File: src/rtl/execute_stage.sv
// Execute stage of the 8-bit MIPS pipeline: single-cycle ALU ops plus an
// iterative shift-add multiplier that stalls upstream while it runs.
module execute_stage #(
  parameter int DATA_W = 8,
  parameter int REG_AW = 5
) (
  input  logic              clk3,
  input  logic              rst_n,
  input  logic [DATA_W-1:0] A,
  input  logic [DATA_W-1:0] B,
  input  logic [3:0]        alu_op,
  input  logic [REG_AW-1:0] RW_in,
  input  logic              in_valid,
  output logic              stall,
  output logic [DATA_W-1:0] ans_ex,
  output logic [REG_AW-1:0] RW_ex,
  output logic              wr_en_ex,
  output logic              out_valid,
  output logic              flag_z,
  output logic              flag_c,
  output logic              flag_v
);

  localparam int CNT_W = (DATA_W > 1) ? $clog2(DATA_W) : 1;
  localparam logic [CNT_W-1:0] CNT_LAST = CNT_W'(DATA_W - 1);
  localparam int MSB = DATA_W - 1;

  localparam logic [3:0] OP_ADD   = 4'd0;
  localparam logic [3:0] OP_SUB   = 4'd1;
  localparam logic [3:0] OP_AND   = 4'd2;
  localparam logic [3:0] OP_OR    = 4'd3;
  localparam logic [3:0] OP_XOR   = 4'd4;
  localparam logic [3:0] OP_NOT   = 4'd5;
  localparam logic [3:0] OP_SLL   = 4'd6;
  localparam logic [3:0] OP_SRL   = 4'd7;
  localparam logic [3:0] OP_MUL   = 4'd8;
  localparam logic [3:0] OP_CMP   = 4'd9;
  localparam logic [3:0] OP_PASSB = 4'd10;

  typedef enum logic {IDLE, MUL_BUSY} state_t;

  state_t              state;
  logic [CNT_W-1:0]    cnt;
  logic [2*DATA_W-1:0] acc;
  logic [2*DATA_W-1:0] mcand;
  logic [2*DATA_W-1:0] acc_next;
  logic [DATA_W-1:0]   mplier;
  logic [REG_AW-1:0]   mul_rw;

  logic [DATA_W-1:0]   alu_res;
  logic                alu_c;
  logic                alu_v;
  logic                alu_wr;
  logic                alu_upd;
  logic [DATA_W:0]     sum;
  logic [DATA_W:0]     diff;
  logic [DATA_W:0]     sll_w;
  logic [DATA_W:0]     srl_w;
  logic [2:0]          shamt;

  assign stall = (state == MUL_BUSY);
  assign shamt = B[2:0];
  assign sum   = {1'b0, A} + {1'b0, B};
  assign diff  = {1'b0, A} - {1'b0, B};
  // One guard bit on each shifter catches the last bit shifted out (0 for a shift of 0).
  assign sll_w = {1'b0, A} << shamt;
  assign srl_w = {A, 1'b0} >> shamt;
  assign acc_next = acc + (mplier[0] ? mcand : '0);

  always_comb begin
    alu_res = '0;
    alu_c   = 1'b0;
    alu_v   = 1'b0;
    alu_wr  = 1'b1;
    alu_upd = 1'b1;
    case (alu_op)
      OP_ADD: begin
        alu_res = sum[DATA_W-1:0];
        alu_c   = sum[DATA_W];
        alu_v   = (A[MSB] == B[MSB]) && (sum[MSB] != A[MSB]);
      end
      OP_SUB, OP_CMP: begin
        alu_res = diff[DATA_W-1:0];
        alu_c   = diff[DATA_W];
        alu_v   = (A[MSB] != B[MSB]) && (diff[MSB] != A[MSB]);
        alu_wr  = (alu_op != OP_CMP);
      end
      OP_AND:   alu_res = A & B;
      OP_OR:    alu_res = A | B;
      OP_XOR:   alu_res = A ^ B;
      OP_NOT:   alu_res = ~A;
      OP_SLL: begin
        alu_res = sll_w[DATA_W-1:0];
        alu_c   = sll_w[DATA_W];
      end
      OP_SRL: begin
        alu_res = srl_w[DATA_W:1];
        alu_c   = srl_w[0];
      end
      OP_PASSB: alu_res = B;
      default: begin
        alu_wr  = 1'b0;
        alu_upd = 1'b0;
      end
    endcase
  end

  // MUL never reaches the ALU path: IDLE diverts it into the shift-add loop.
  always_ff @(posedge clk3) begin
    if (!rst_n) begin
      state     <= IDLE;
      cnt       <= '0;
      acc       <= '0;
      mcand     <= '0;
      mplier    <= '0;
      mul_rw    <= '0;
      ans_ex    <= '0;
      RW_ex     <= '0;
      wr_en_ex  <= 1'b0;
      out_valid <= 1'b0;
      flag_z    <= 1'b0;
      flag_c    <= 1'b0;
      flag_v    <= 1'b0;
    end else begin
      out_valid <= 1'b0;
      case (state)
        IDLE: begin
          if (in_valid) begin
            if (alu_op == OP_MUL) begin
              mcand  <= {{DATA_W{1'b0}}, A};
              mplier <= B;
              mul_rw <= RW_in;
              acc    <= '0;
              cnt    <= '0;
              state  <= MUL_BUSY;
            end else begin
              ans_ex    <= alu_res;
              RW_ex     <= RW_in;
              wr_en_ex  <= alu_wr;
              out_valid <= 1'b1;
              if (alu_upd) begin
                flag_z <= ~|alu_res;
                flag_c <= alu_c;
                flag_v <= alu_v;
              end
            end
          end
        end
        MUL_BUSY: begin
          acc    <= acc_next;
          mcand  <= mcand << 1;
          mplier <= mplier >> 1;
          cnt    <= cnt + CNT_W'(1);
          if (cnt == CNT_LAST) begin
            ans_ex    <= acc_next[DATA_W-1:0];
            RW_ex     <= mul_rw;
            wr_en_ex  <= 1'b1;
            out_valid <= 1'b1;
            flag_z    <= ~|acc_next[DATA_W-1:0];
            flag_c    <= |acc_next[2*DATA_W-1:DATA_W];
            flag_v    <= 1'b0;
            cnt       <= '0;
            state     <= IDLE;
          end
        end
        default: state <= IDLE;
      endcase
    end
  end

endmodule

File: config.mk
export PLATFORM = ihp-sg13g2
export DESIGN_NAME = execute_stage
export DESIGN_NICKNAME = d
export VERILOG_FILES = /design/src/rtl/execute_stage.sv
export SDC_FILE = /design/constraint.sdc
export NUM_CORES = 1
export LEC_CHECK = 0
export CORE_ASPECT_RATIO = 1.2
export CORE_UTILIZATION = 54
export DETAILED_ROUTE_END_ITERATION = 16
export DONT_BUFFER_PORTS = 1
export PLACE_DENSITY = 0.7
export SLEW_MARGIN = 20
export SYNTH_ARGS = -nofsm -noshare
export SYNTH_HDL_FRONTEND = slang
export SYNTH_SLANG_ARGS = --single-unit
export TNS_END_PERCENT = 10
File: constraint.sdc
create_clock -name clk3 -period 2.1 [get_ports clk3]
set_clock_uncertainty 0.05 [all_clocks]
set_input_delay 0.42 -clock clk3 [delete_from_list [all_inputs] [get_ports clk3]]
set_output_delay 0.42 -clock clk3 [all_outputs]
set_load 0.05 [all_outputs]
# Word-level counts from Yosys, hierarchy flattened
# Cells that the tools add are included.
# totals
register_bits	67
word_cells	114
output_inout_bits	19
mem_bits_ro	0
input_bits	28
ramBits	0
latch_bits	0
n_memories	0
# op_classes
n_div	0
n_mux	54
n_mul	0
eq_ne	21
reduce_logical	15
bitwise_logic	5
n_lt_le_gt_ge	0
n_shift	2
n_addsub	4
# ops
op	n
$mux W16	5
$pmux W8 S9	1
$pmux W16 S2	2
$mux W8	5
$pmux W8 S2	2
$reduce_or A8 Y1	4
$mux W1	22
$add A16 B16 Y16	1
$eq A4 B3 Y1 const B	4
$pmux W1 S2	8
$mux W5	3
$eq A4 B4 Y1 const B	3
$pmux W5 S2	1
$reduce_or A10 Y1	1
$add A8 B8 Y9	1
$mux W3	3
$shl A8 B3 Y9	1
$shr A9 B3 Y9	1
$sub A8 B8 Y9	1
$and A8 B8 Y8	1
$eq A4 B2 Y1 const B	2
$ne A2 B2 Y1 const B	4
$not A8 Y8	1
$or A8 B8 Y8	1
other kinds (18)	23

# Logic depth before layout (Yosys ltp)
# Gate-level depths: netlist of run 1.
# depth
ltp_word	9
ltp_mapped	13
ltp_nobuf	10

# Worst setup path after synthesis of run 1
# OpenSTA, ideal clock, no wires.
# synth_path
path_type	input to register
start	input port A[1]
end	register ans_ex[7]
setup_slack_ns	0.259
setup_time_ns	0.124
arrival_ns	1.668
path_stages	12
required_time_ns	1.926
path_buffers	2
cell_sequence	buf_2 > and3_1 > a21o_1 > a221oi_1 > buf_1 > nor4_1 > or3_1 > xor2_1 > nand2_1 > nand4_1 > a221oi_1 > nor2_1
# synth_via
elab_chain_len	5
word_cells_on_any_way	8
cone_classes	add/sub (2); shift (2); mux (4)
# synth_lines
item	line	text
start, declared	9	input logic [DATA_W-1:0] A,
$sub A8 B8 Y9, or another cell as far along	64	assign diff = {1'b0, A} - {1'b0, B};
$pmux W8 S9 *	76	case (alu_op)
$mux W8 *	129	if (alu_op == OP_MUL) begin
$mux W8 *	128	if (in_valid) begin
$pmux W8 S2 *	126	case (state)
end signal, assigned	137	ans_ex <= alu_res;
end signal, assigned	155	ans_ex <= acc_next[DATA_W-1:0];
end, declared	15	output logic [DATA_W-1:0] ans_ex,
# Every way passes the cells marked *; elsewhere a longest branch is shown, timed or not. The select of a mux whose other input is x is not followed.
# A chain may end at the register's enable or synchronous reset.

# Worst setup path after layout of run 1
# layout_path
start	register acc[1]
end	register acc[8]
# layout_via
elab_chain_len	2
# layout_lines
item	line	text
start, declared	44	logic [2*DATA_W-1:0] acc;
start signal, assigned	150	acc <= acc_next;
$add A16 B16 Y16	68	assign acc_next = acc + (mplier[0] ? mcand : '0);
$pmux W16 S2	126	
# No other way between the ends.

==> impl_results.md, run 1 <==
* Status: finished with violations
* Failing checks: max-fanout violations
* Antenna diodes at 0
* Tap cells at 0
* Ratio of final minimum period to clock period at between 90% and 100%
* Fill cells at 1,183
* YS warnings at 1
* First-pass GRT wire length at around 42 mm
* Final Hold Vio Count at 0
* Initial Util at 54.98%
* Slew @ Worst Pin at 0.4584 ns
* Layout net count at 1,050
* Vias in the first global route at between 6,000 and 7,000
* Layout Cells excl Fill at 1,033
* Clk slew on worst S/H paths at around 0.030 ns
* GR Util All Layers at 10.89%
* CP max-delay cell: o21ai_1
* # H-tree levels at 4
* Post-DP HPWL at between 20 and 25 mm
* Die width at 169.1 microns
* Post-route cell area at 0.01275 sq mm
* Syn Area/Cell at 12.34 sq um
* Peak VDD IR at ~14 mV
* Post-DP Area at 0.01184 sq mm
* Clk Latency, worst-skew pair at roughly 0.30 ns
* Pin count of the biggest net entering global routing at 26
* Cts hold-fix bufs at 0
* Post-synth top flop: dfrbpq_1
* Antenna violations before repair at 0
* Delay-heaviest family, CP: compound AO/OA/AOI/OAI gates
* Net Sw Frac at 19.55%
* Most common cell after layout, fill and taps aside: nand2_1
* Capturing element type of the critical path: register
* Cells along the critical path: a22oi_1 > o21ai_1 > a21o_1 > a221oi_1 > o21ai_1 > buf_1 > buf_1 > a21o_1 > o21ai_1 > xnor2_1 > a21o_1 > a21oi_1
* PwrDens at 297.5 mW/mm^2
* Boundary Pins at 47
* Final Max Slew Viols at 0
* Synth cell types at 37
* Max Freq at 488.0 MHz
* Vias at a little over 7,000
* Final min period at 2.049 ns
* Slew margin rel. at 81.72%
* Site row count at between 40 and 50
* Worst path required time at roughly 2.2 ns
* Root Buffer: buf_8
* Final WL at 26.67 mm
* WL Metal3 at roughly 11 mm
* Combinational share of power at 8.5%
* Setup tns final at 0 ns
* Clk network pwr share at 43.6%
* Total CTS buffers at 17
* Metal4 WL at 1.971 mm
* Die area at ~0.033 sq mm
* # port buffers at 0
* Worst-case clock buffer depth at 2
* Switching pwr at 741.5 uW
* Share of cells above drive strength 1 at 3.001%
* Clock sinks at 67
* DP Worst Slack at 0.03959 ns
* Die height at 195.9 microns
* Seq cells post-synth at 67
* Seq pwr share at 47.9%
* CTS tree: done
* Core area at about 0.021 sq mm
* Cell Area, Synth at 0.01165 sq mm
* Final WS setup at 0.05079 ns
* Cells after DPL at between 900 and 1,000
* Buffers plus inverters on the worst setup path at 2
* DRT antenna net count at 0
* Critical path peak fanout at 6
* DRC at 0
* Post-Syn Instances at 944
* Metal2 Wirelength at 13.76 mm
* Crit path arrival time at between 2 and 2.5 ns
* Vias per cell at 6.861
* Register area share after synthesis at 28.18%
* Total Power at 3.792 mW
* MaxCap Viol Count at 0
* Total gr overflow at 0
* Crit-path max cell delay at a little over 0.3 ns
* Final setup vio count at 0
* Critical path class: register to register
* Hold Crit Class: input port to register
* Number of DRC markers in iteration 0 at 573
* Internal at around 3 mW
* Pins over their fanout limit at 1
* GPL Wtd Cong at 0.5361
* Area Overhead vs Synth at 9.441%
* Startpoint types: register
* Most frequent cells in the layout: nand2_1 (111), a21oi_1 (109), nor2_1 (103)
* DRT Pass-1 Iters at 5
* Leak at approximately 580 nW
* DR WL/cell at 25.81 microns
-- routing by layer --
| metal | part of all wire, % | GRT usage, % |
|---|---|---|
| Metal5 | 0.18 | 0 |
| Metal4 | 7.4 | 0.4061 |
| Metal3 | 41 | 15.78 |
| Metal2 | 52 | 28.79 |
-- stage by stage --
step	hold WS [ns]	util, %
3_5_place_dp	0.2422	55.89
6_report	0.1623	60.17
4_1_cts	0.1346	59.76
3_3_place_gp	0.2213	55.89
5_1_grt	0.1312	60.17
2_1_floorplan	0.2103	-
-- logic make-up after synthesis --
family / count (synthesis) / share of synthesized area [%]
other: 1 / 0.06232
AO/OA/AOI/OAI: 285 / 25.03
multiplexers: 12 / 2.898
buffers and inverters: 132 / 9.286
AND/OR/NAND/NOR: 410 / 29.93
flip-flops: 67 / 28.18
XOR/XNOR: 37 / 4.612
-- registers in the layout (all words and copies together) (netlist names) --
name,count
flag_z,1
out_valid,1
acc,16
wr_en_ex,1
ans_ex,8
cnt,3
flag_v,1
mplier,8
flag_c,1
mul_rw,5
RW_ex,5
stall,1
mcand,16
-- layout make-up --
| class | count | area, sq um | share of cell area, % |
|---|---|---|---|
| multi-input combinational | 744 | 7290 | 57.20 |
| sequential | 67 | 3286 | 25.78 |
| clock buffer | 17 | 749.3 | 5.879 |
| timing repair buffer | 92 | 678.6 | 5.324 |
| tie | 67 | 486.3 | 3.815 |
| inverter | 33 | 185.1 | 1.452 |
| clock inverter | 13 | 70.76 | 0.5552 |
-- worst register-to-register path: cells and delay by family (launching register included) --
family,cells,stage delay [ns]
compound gates,9,1.34
xor+xnor,1,0.12
buf+inv,2,0.20
flops,1,0.22
-- cell usage after synthesis, types with 22 or more instances --
cell type	instances	area share (%)
buf_1	65	4.1
a21o_1	22	2.4
nand3_1	30	2.3
nor2b_1	34	2.6
and2_1	22	1.7
a21oi_1	109	8.5
a22oi_1	30	2.8
dfrbpq_1	67	28
nand2_1	111	6.9
inv_1	31	1.4
nor3_1	27	2.1
buf_2	23	1.8
nor2_1	103	6.4
o21ai_1	88	6.9
a221oi_1	34	4.2
-- power by group through the flow --
| stage | Sequential (mW) | Combinational, mW | Clock [mW] |
|---|---|---|---|
| floorplan | 1.82 | 0.290 | 0 |
| global placement | 1.83 | 0.308 | 0 |
| detailed placement | 1.83 | 0.314 | 0 |
| CTS | 1.82 | 0.315 | 1.67 |
| global route | 1.82 | 0.355 | 1.73 |
| finish | 1.81 | 0.323 | 1.65 |
-- final timing paths --
kind / cells after the start / from / to / slack, ns
worst max-delay path: 12 / acc[1]$_SDFFE_PN0P_ / acc[8]$_SDFFE_PN0P_ / 0.05
worst min-delay path: 1 / rst_n / out_valid$_SDFF_PN0_ / 0.16
worst max register to register: 12 / acc[1]$_SDFFE_PN0P_ / acc[8]$_SDFFE_PN0P_ / 0.05
worst min register to register: 1 / cnt[2]$_SDFFE_PN0P_ / cnt[2]$_SDFFE_PN0P_ / 0.24
-- what timing repair did --
item	4_1_cts	5_1_grt
resized for setup	0	5
endpoints found under the setup margin	0	4
setup buffers	0	9
endpoints found under the hold margin	0	0
Note: power is estimated with default switching activity, not from simulation.
==> inputs of run 2 (changes only) <==
--- a/config.mk
+++ b/config.mk
@@ -7,2 +7,4 @@
 export LEC_CHECK = 0
+export ABC_AREA = 1
+export CAP_MARGIN = 20
 export CORE_ASPECT_RATIO = 1.2
@@ -11,3 +13,3 @@
 export DONT_BUFFER_PORTS = 1
-export PLACE_DENSITY = 0.7
+export PLACE_DENSITY = 0.71
 export SLEW_MARGIN = 20
--- a/constraint.sdc
+++ b/constraint.sdc
@@ -4,2 +4,2 @@
 set_output_delay 0.42 -clock clk3 [all_outputs]
-set_load 0.05 [all_outputs]
+set_load 0.02 [all_outputs]
==> run 2 against run 1 <==
The run still ends with max-fanout violations unresolved. Sequential cell count unchanged. Register-to-register slack improved by 0.15 ns. Maximum frequency increased by 7.7%. Hold slack got worse by 0.0020 ns. Via count decreased by 24%. Design area decreased by 17%. Global-route usage decreased by 0.57 points. Power decreased by 2.4%. Critical endpoint is now flag_c$_SDFFE_PN0P_. Largest power group unchanged. Highest routed layer is now Metal4.
==> impl_results.md, run 2 <==
* # port buffers at 0
* Total gr overflow at 0
* Peak VDD IR at 6.731 mV
* Post-layout util at 63.47%
* Clock sinks at 67
* Antenna violations before repair at 0
* Post-synth top flop: dfrbpq_1
* Final Hold Vio Count at 0
* Antenna diodes at 0
* Cell Area, Synth at ~0.0092 sq mm
* Syn Area/Cell at ~12 sq um
* Total Power at 3.699 mW
* Final min period at approximately 1.9 ns
* GPL Wtd Cong at 0.5016
* Tap cells at 0
* Site row count at 37
* Die width at 154.5 microns
* Boundary Pins at 47
* Final WL at approximately 20 mm
* Yosys top cell area share at 35.50%
* YS warnings at 1
* Register area share after synthesis at 35.50%
* Commonest cells post-synth: nand2_1 (110), a21oi_1 (101), inv_1 (90), nor2_1 (69), dfrbpq_1 (67)
* Crit Reg-Reg Startpoint: mplier[0]$_SDFFE_PN0P_
* Metal2 Wirelength at about 11 mm
* Max Freq at 525.8 MHz
* DR WL/cell at 23.22 microns
* Setup tns final at 0 ns
* Crit-path max cell delay at 0.22 ns
* WL Metal3 at around 8 mm
* DRT Pass-1 Iters at 5
* Layout Cells excl Fill at 865
* Metal4 WL at between 1 and 1.5 mm
* Status: finished with violations
* Cells along the critical path: nand3_1 > o21ai_1 > nand2_2 > nand2_2 > nand2_2 > nand2_2 > nand2_2 > nand2_1 > nand3_1 > nand2_2 > nand2_2 > nand2_2 > nand2_2 > nand2_2 > nand2_2 > nand2_2 > nand3_1 > a21oi_1 > nor2_2 > nor3_2 > nor2b_2
* Most frequent cells in the layout: nand2_1 (110), inv_1 (103), a21oi_1 (101)
* Failing checks: max-fanout violations
* Initial Util at 55.55%
* Post-Syn Instances at 754
* Hold Crit Class: input port to register
* Layout net count at between 800 and 900
* Most frequent CP cell: nand2_2
* Worst-case clock buffer depth at 2
* Unrepaired setup endpoints after global routing: false
* Vias at 5,363
* Clk slew on worst S/H paths at 0.03 ns
* Worst path required time at 2.23 ns
* Area Overhead vs Synth at 14.26%
* Leak at roughly 420 nW
* Largest registers: acc (16), mcand (16)
* Reg-to-reg endpoint: flag_c$_SDFFE_PN0P_
* Buffers plus inverters on the worst setup path at 0
* Slew margin rel. at between 70% and 80%
* Clk Latency, worst-skew pair at roughly 0.30 ns
* CTS tree: done
* Post-route cell area at 0.01057 sq mm
* Vias per cell at slightly above 6
* PwrDens at 350.1 mW/mm^2
* Die area at 0.02755 sq mm
* Capturing element type of the critical path: register
* Ratio of final minimum period to clock period at between 90 and 100%
* Root Buffer: buf_8
* Fill cells at 939
* Die height at between 150 and 200 microns
* DRT antenna net count at 0
* DRC at 0
* Seq cells post-synth at 67
* Slew @ Worst Pin at 0.6292 ns
* CP Depth at 21
* Synth cell types at 34
* FF-to-FF setup slack at 0.20 ns
* CP max-delay cell: dfrbpq_2
* Share of cells above drive strength 1 at between 7 and 8%
* Final setup vio count at 0
* # H-tree levels at 4
* Top cells by area, synth: dfrbpq_1 (35%), a21oi_1 (9.9%), nand2_1 (8.6%), nor2_1 (5.4%), inv_1 (5.3%)
* Core area at ~0.017 sq mm
* Most common cell after layout, fill and taps aside: nand2_1
* Pins over their fanout limit at 1
* Total CTS buffers at 17
* Post-DP HPWL at between 15 and 20 mm
* Post-DP Area at between 0.009 and 0.01 sq mm
* Cells after DPL at 834
* Startpoint types: register
* Critical path class: register to register
* Vias in the first global route at between 5,000 and 6,000
* MaxCap Viol Count at 0
* Number of DRC markers in iteration 0 at 500
* Pin count of the biggest net entering global routing at 18
* Most frequent cell after synthesis: nand2_1
* Crit path arrival time at between 2 and 2.5 ns
* GR Util All Layers at 10.32%
* Delay-heaviest family, CP: simple AND/OR/NAND/NOR gates
* R2R cell count at 21
* Crit path to: flag_c$_SDFFE_PN0P_
* Area leader, netlist: dfrbpq_1
* CP startpoint: mplier[0]$_SDFFE_PN0P_
* Final Max Slew Viols at 0
* First-pass GRT wire length at 32.66 mm
* Critical path peak fanout at 7
## run 2: cell types whose count changed after synthesis, moves of 19 or more
cell	previous run	this run
buf_1	65	29
nor2b_1	34	13
o21ai_1	88	54
a221oi_1	34	10
and2_1	22	3
inv_1	31	90
buf_2	23	4
a21o_1	22	1
nand2_2	1	27
nor2_1	103	69
## run 2: power by group
group / switching (mW) / internal (mW)
Clock: 0.475 / 1.16
Combinational: 0.180 / 0.0882
Sequential: 0.0294 / 1.77
## run 2: per-stage QoR
step | hold WS [ns] | setup slack [ns]
4_1_cts | 0.1456 | 0.1218
3_3_place_gp | 0.2411 | 0.05418
3_5_place_dp | 0.2470 | -0.02036
2_1_floorplan | 0.2285 | 0.1450
5_1_grt | 0.1204 | 0.01433
6_report | 0.1602 | 0.1980
## run 2: worst register-to-register path, stage by stage (launching register included)
cell and delay [ns]:
dfrbpq_2 0.22, nand3_1 0.11, o21ai_1 0.16, nand2_2 0.07
nand2_2 0.05, nand2_2 0.05, nand2_2 0.05, nand2_2 0.05
nand2_1 0.06, nand3_1 0.12, nand2_2 0.06, nand2_2 0.05
nand2_2 0.04, nand2_2 0.05, nand2_2 0.05, nand2_2 0.05
nand2_2 0.05, nand3_1 0.11, a21oi_1 0.13, nor2_2 0.07
nor3_2 0.10, nor2b_2 0.04
## run 2: timing repair
action / CTS / global route
hold buffers: 0 / 0
resized for setup: 0 / 4
setup buffers: 0 / 1
setup endpoints to repair: 0 / 3
## run 2: worst min-delay path by stage
stage / cells past startpoint / slack [ns] / end / start
2_1_floorplan: 2 / 0.23 / cnt[1]$_SDFFE_PN0P_ / cnt[1]$_SDFFE_PN0P_
3_3_place_gp: 2 / 0.24 / cnt[1]$_SDFFE_PN0P_ / cnt[1]$_SDFFE_PN0P_
3_5_place_dp: 2 / 0.25 / cnt[1]$_SDFFE_PN0P_ / cnt[1]$_SDFFE_PN0P_
4_1_cts: 2 / 0.15 / RW_ex[3]$_SDFFE_PN0P_ / rst_n
5_1_grt: 2 / 0.12 / RW_ex[3]$_SDFFE_PN0P_ / rst_n
6_report: 2 / 0.16 / RW_ex[3]$_SDFFE_PN0P_ / rst_n
## run 2: layer usage
| metal | up-vias | GRT usage [%] | part of all wire [%] |
|---|---|---|---|
| Metal4 | 0 | 0.6368 | 7.2 |
| Metal1 | 2710 | - | - |
| Metal3 | 201 | 14.37 | 40 |
| Metal2 | 2452 | 28.05 | 53 |
| Metal5 | - | 0 | 0 |
## run 2: cell type report
type / count / area [sq um] / share of cell area, %
flip-flops and latches: 67 / 3286 / 31.10
clock inverters: 13 / 70.76 / 0.6696
tie cells: 67 / 486.3 / 4.602
clock buffers: 17 / 749.3 / 7.091
repair buffers: 55 / 406.4 / 3.846
multi-input cells: 554 / 5060 / 47.89
inverters: 92 / 508.0 / 4.808
## run 2: cell families (layout without fill, tap and decap cells)
kind of cell / Yosys count / count (layout) / share of synthesized area (%)
AND/OR/NAND/NOR: 339 / 339 / 31.34
AO/OA/AOI/OAI: 202 / 202 / 21.30
XOR/XNOR: 13 / 13 / 2.041
other: 1 / 67 / 0.07849
flip-flops: 67 / 67 / 35.50
buffers and inverters: 132 / 177 / 9.752
==> inputs of run 3 (changes only) <==
- GPL_TIMING_DRIVEN: default -> 0
==> run 3 against run 2 <==
The run still ends with max-fanout violations unresolved. Die area did not move. Clock power about the same. Critical path type unchanged. Critical endpoint is now flag_z$_SDFFE_PN0P_. Largest power group unchanged. Sequential power is essentially flat. Highest routed layer is now Metal5.
==> impl_results.md, run 3 (same netlist as run 2, synthesis figures left out) <==
* Status: finished with violations
* Failing checks: max-fanout violations
* DRT Pass-1 Iters at 5
* Post-route cell area at 0.01099 sq mm
* Hold Crit Class: input port to register
* # port buffers at 0
* GRT busiest layer: Metal2
* # H-tree levels at 4
* DR WL/cell at 24.88 microns
* Antenna diodes at 0
* Leak at 411.3 nW
* Capturing element type of the critical path: register
* Slew margin rel. at 73.95%
* Final Max Slew Viols at 0
* PwrDens at 341.4 mW/mm^2
* Critical path peak fanout at 3
* DRT antenna net count at 0
* DRC at 0
* Metal2 usage at 30.77%
* Unrepaired setup endpoints after global routing: true
* Tap cells at 0
* Number of DRC markers in iteration 0 at 536
* Clk Latency, worst-skew pair at 0.29 ns
* MaxCap Viol Count at 0
* Total CTS buffers at 17
* Core area at around 0.017 sq mm
* Antenna violations before repair at 0
* Post-DP Area at around 0.01 sq mm
* Metal3 usage at between 15 and 20%
* Final min period at 2.085 ns
* Boundary Pins at between 40 and 50
* GPL Wtd Cong at about 0.56
* Initial Util at about 56%
* Die area at 0.02755 sq mm
* Crit path arrival time at between 2 and 2.5 ns
* Pins over their fanout limit at 1
* Vias per cell at between 6 and 7
* Layout net count at 919
* Slew @ Worst Pin at around 0.65 ns
* Post-DP HPWL at 18.04 mm
* Most frequent cells in the layout: nand2_1 (109), inv_1 (103), a21oi_1 (99)
* Die width at 154.5 microns
* Most common cell after layout, fill and taps aside: nand2_1
* Cts hold-fix bufs at 0
* First-pass GRT wire length at 34.62 mm
* Largest registers: acc (16), mcand (16)
* DP Worst Slack at -0.3061 ns
* Clk slew on worst S/H paths at approximately 0.030 ns
* Root Buffer: buf_8
* Final Hold Vio Count at 0
* Peak VDD IR at around 6.0 mV
* Critical path class: register to register
* Startpoint types: register
* Die height at 178.4 microns
* Pin count of the biggest net entering global routing at 17
* Area Overhead vs Synth at 18.80%
* Worst-case clock buffer depth at 2
* Final WS setup at around 0.015 ns
* Vias at around 5,700
* Total gr overflow at 0
* Final setup vio count at 0
* CTS tree: done
* Worst path required time at around 2.2 ns
* Fill cells at 879
* Share of cells above drive strength 1 at 9.424%
* Site row count at 37
* Max Freq at around 480 MHz
* Vias in the first global route at about 5,200
* Clock sinks at between 60 and 70
* Ratio of final minimum period to clock period at 99.28%
* GR Util All Layers at 11.19%
* Final WL at 22.44 mm
* Metal4 usage in global routing at less than 1%
* Worst hold margin at 0.1830 ns
-- run 3: changes by cell type in the layout (fill, tap and decap cells not counted), moves of 2 or more --
cell	before	now
a21oi_1	101	99
a21oi_2	4	6
buf_1	51	76
buf_2	4	8
buf_4	0	2
buf_8	1	7
-- run 3: power by group --
part | switching, mW | internal (mW)
registers | 0.0300 | 1.77
logic | 0.214 | 0.105
clock network | 0.477 | 1.16
-- run 3: worst paths after layout --
check	start	slack, ns	depth (start not counted)	endpoint
hold / removal	RW_in[4]	0.18	2	mul_rw[4]$_SDFFE_PN0P_
hold reg to reg	acc[9]$_SDFFE_PN0P_	0.25	2	acc[9]$_SDFFE_PN0P_
setup reg to reg	mplier[0]$_SDFFE_PN0P_	0.02	18	flag_z$_SDFFE_PN0P_
setup / recovery	mplier[0]$_SDFFE_PN0P_	0.02	18	flag_z$_SDFFE_PN0P_
-- run 3: worst max-delay path, stage by stage, from the launching register on --
cell and delay (ns):
dfrbpq_2 0.19, buf_2 0.08, nand3_1 0.12, o21ai_1 0.18, buf_1 0.11, buf_1 0.06, buf_1 0.06, buf_1 0.06
buf_1 0.06, buf_1 0.07, buf_1 0.08, buf_1 0.07, buf_1 0.07, xor2_1 0.09, nor4_2 0.15, nor2b_1 0.13
nand4_1 0.13, and2_1 0.12, a21oi_2 0.07
-- run 3: repair_timing --
| item | CTS | global route |
|---|---|---|
| setup endpoints to repair | 3 | 8 |
| pin swaps | 2 | 7 |
| setup buffers | 10 | 14 |
| gates resized for setup | 4 | 9 |
-- run 3: metal layers --
| layer | vias up | wire [microns] |
|---|---|---|
| Metal5 | - | 6 |
| Metal4 | 2 | 1936 |
| Metal3 | 322 | 8928 |
| Metal2 | 2631 | 11570 |
| Metal1 | 2781 | - |
-- run 3: metrics by stage --
stage                     total power, mW  utilization [%]  TNS, ns  std cells
after floorplan                     2.029                -        0        820
after CTS                           3.759            65.07        0        888
after global placement              2.098            58.42  -0.5212        820
after detailed placement            2.117            59.64  -0.7124        848
after global routing                3.864            65.99  -0.1917        902
final                               3.751            65.99        0        902
-- run 3: cell type report --
type | instances | area [sq um] | share of cell area [%]
clock buffer | 17 | 749.3 | 6.821
sequential | 67 | 3284 | 29.89
clock inverter | 13 | 70.76 | 0.6441
timing repair buffer | 52 | 401.0 | 3.650
multi-input combinational | 554 | 5093 | 46.36
tie | 67 | 486.3 | 4.426
inverter | 92 | 508.0 | 4.624
buffer | 40 | 393.7 | 3.584
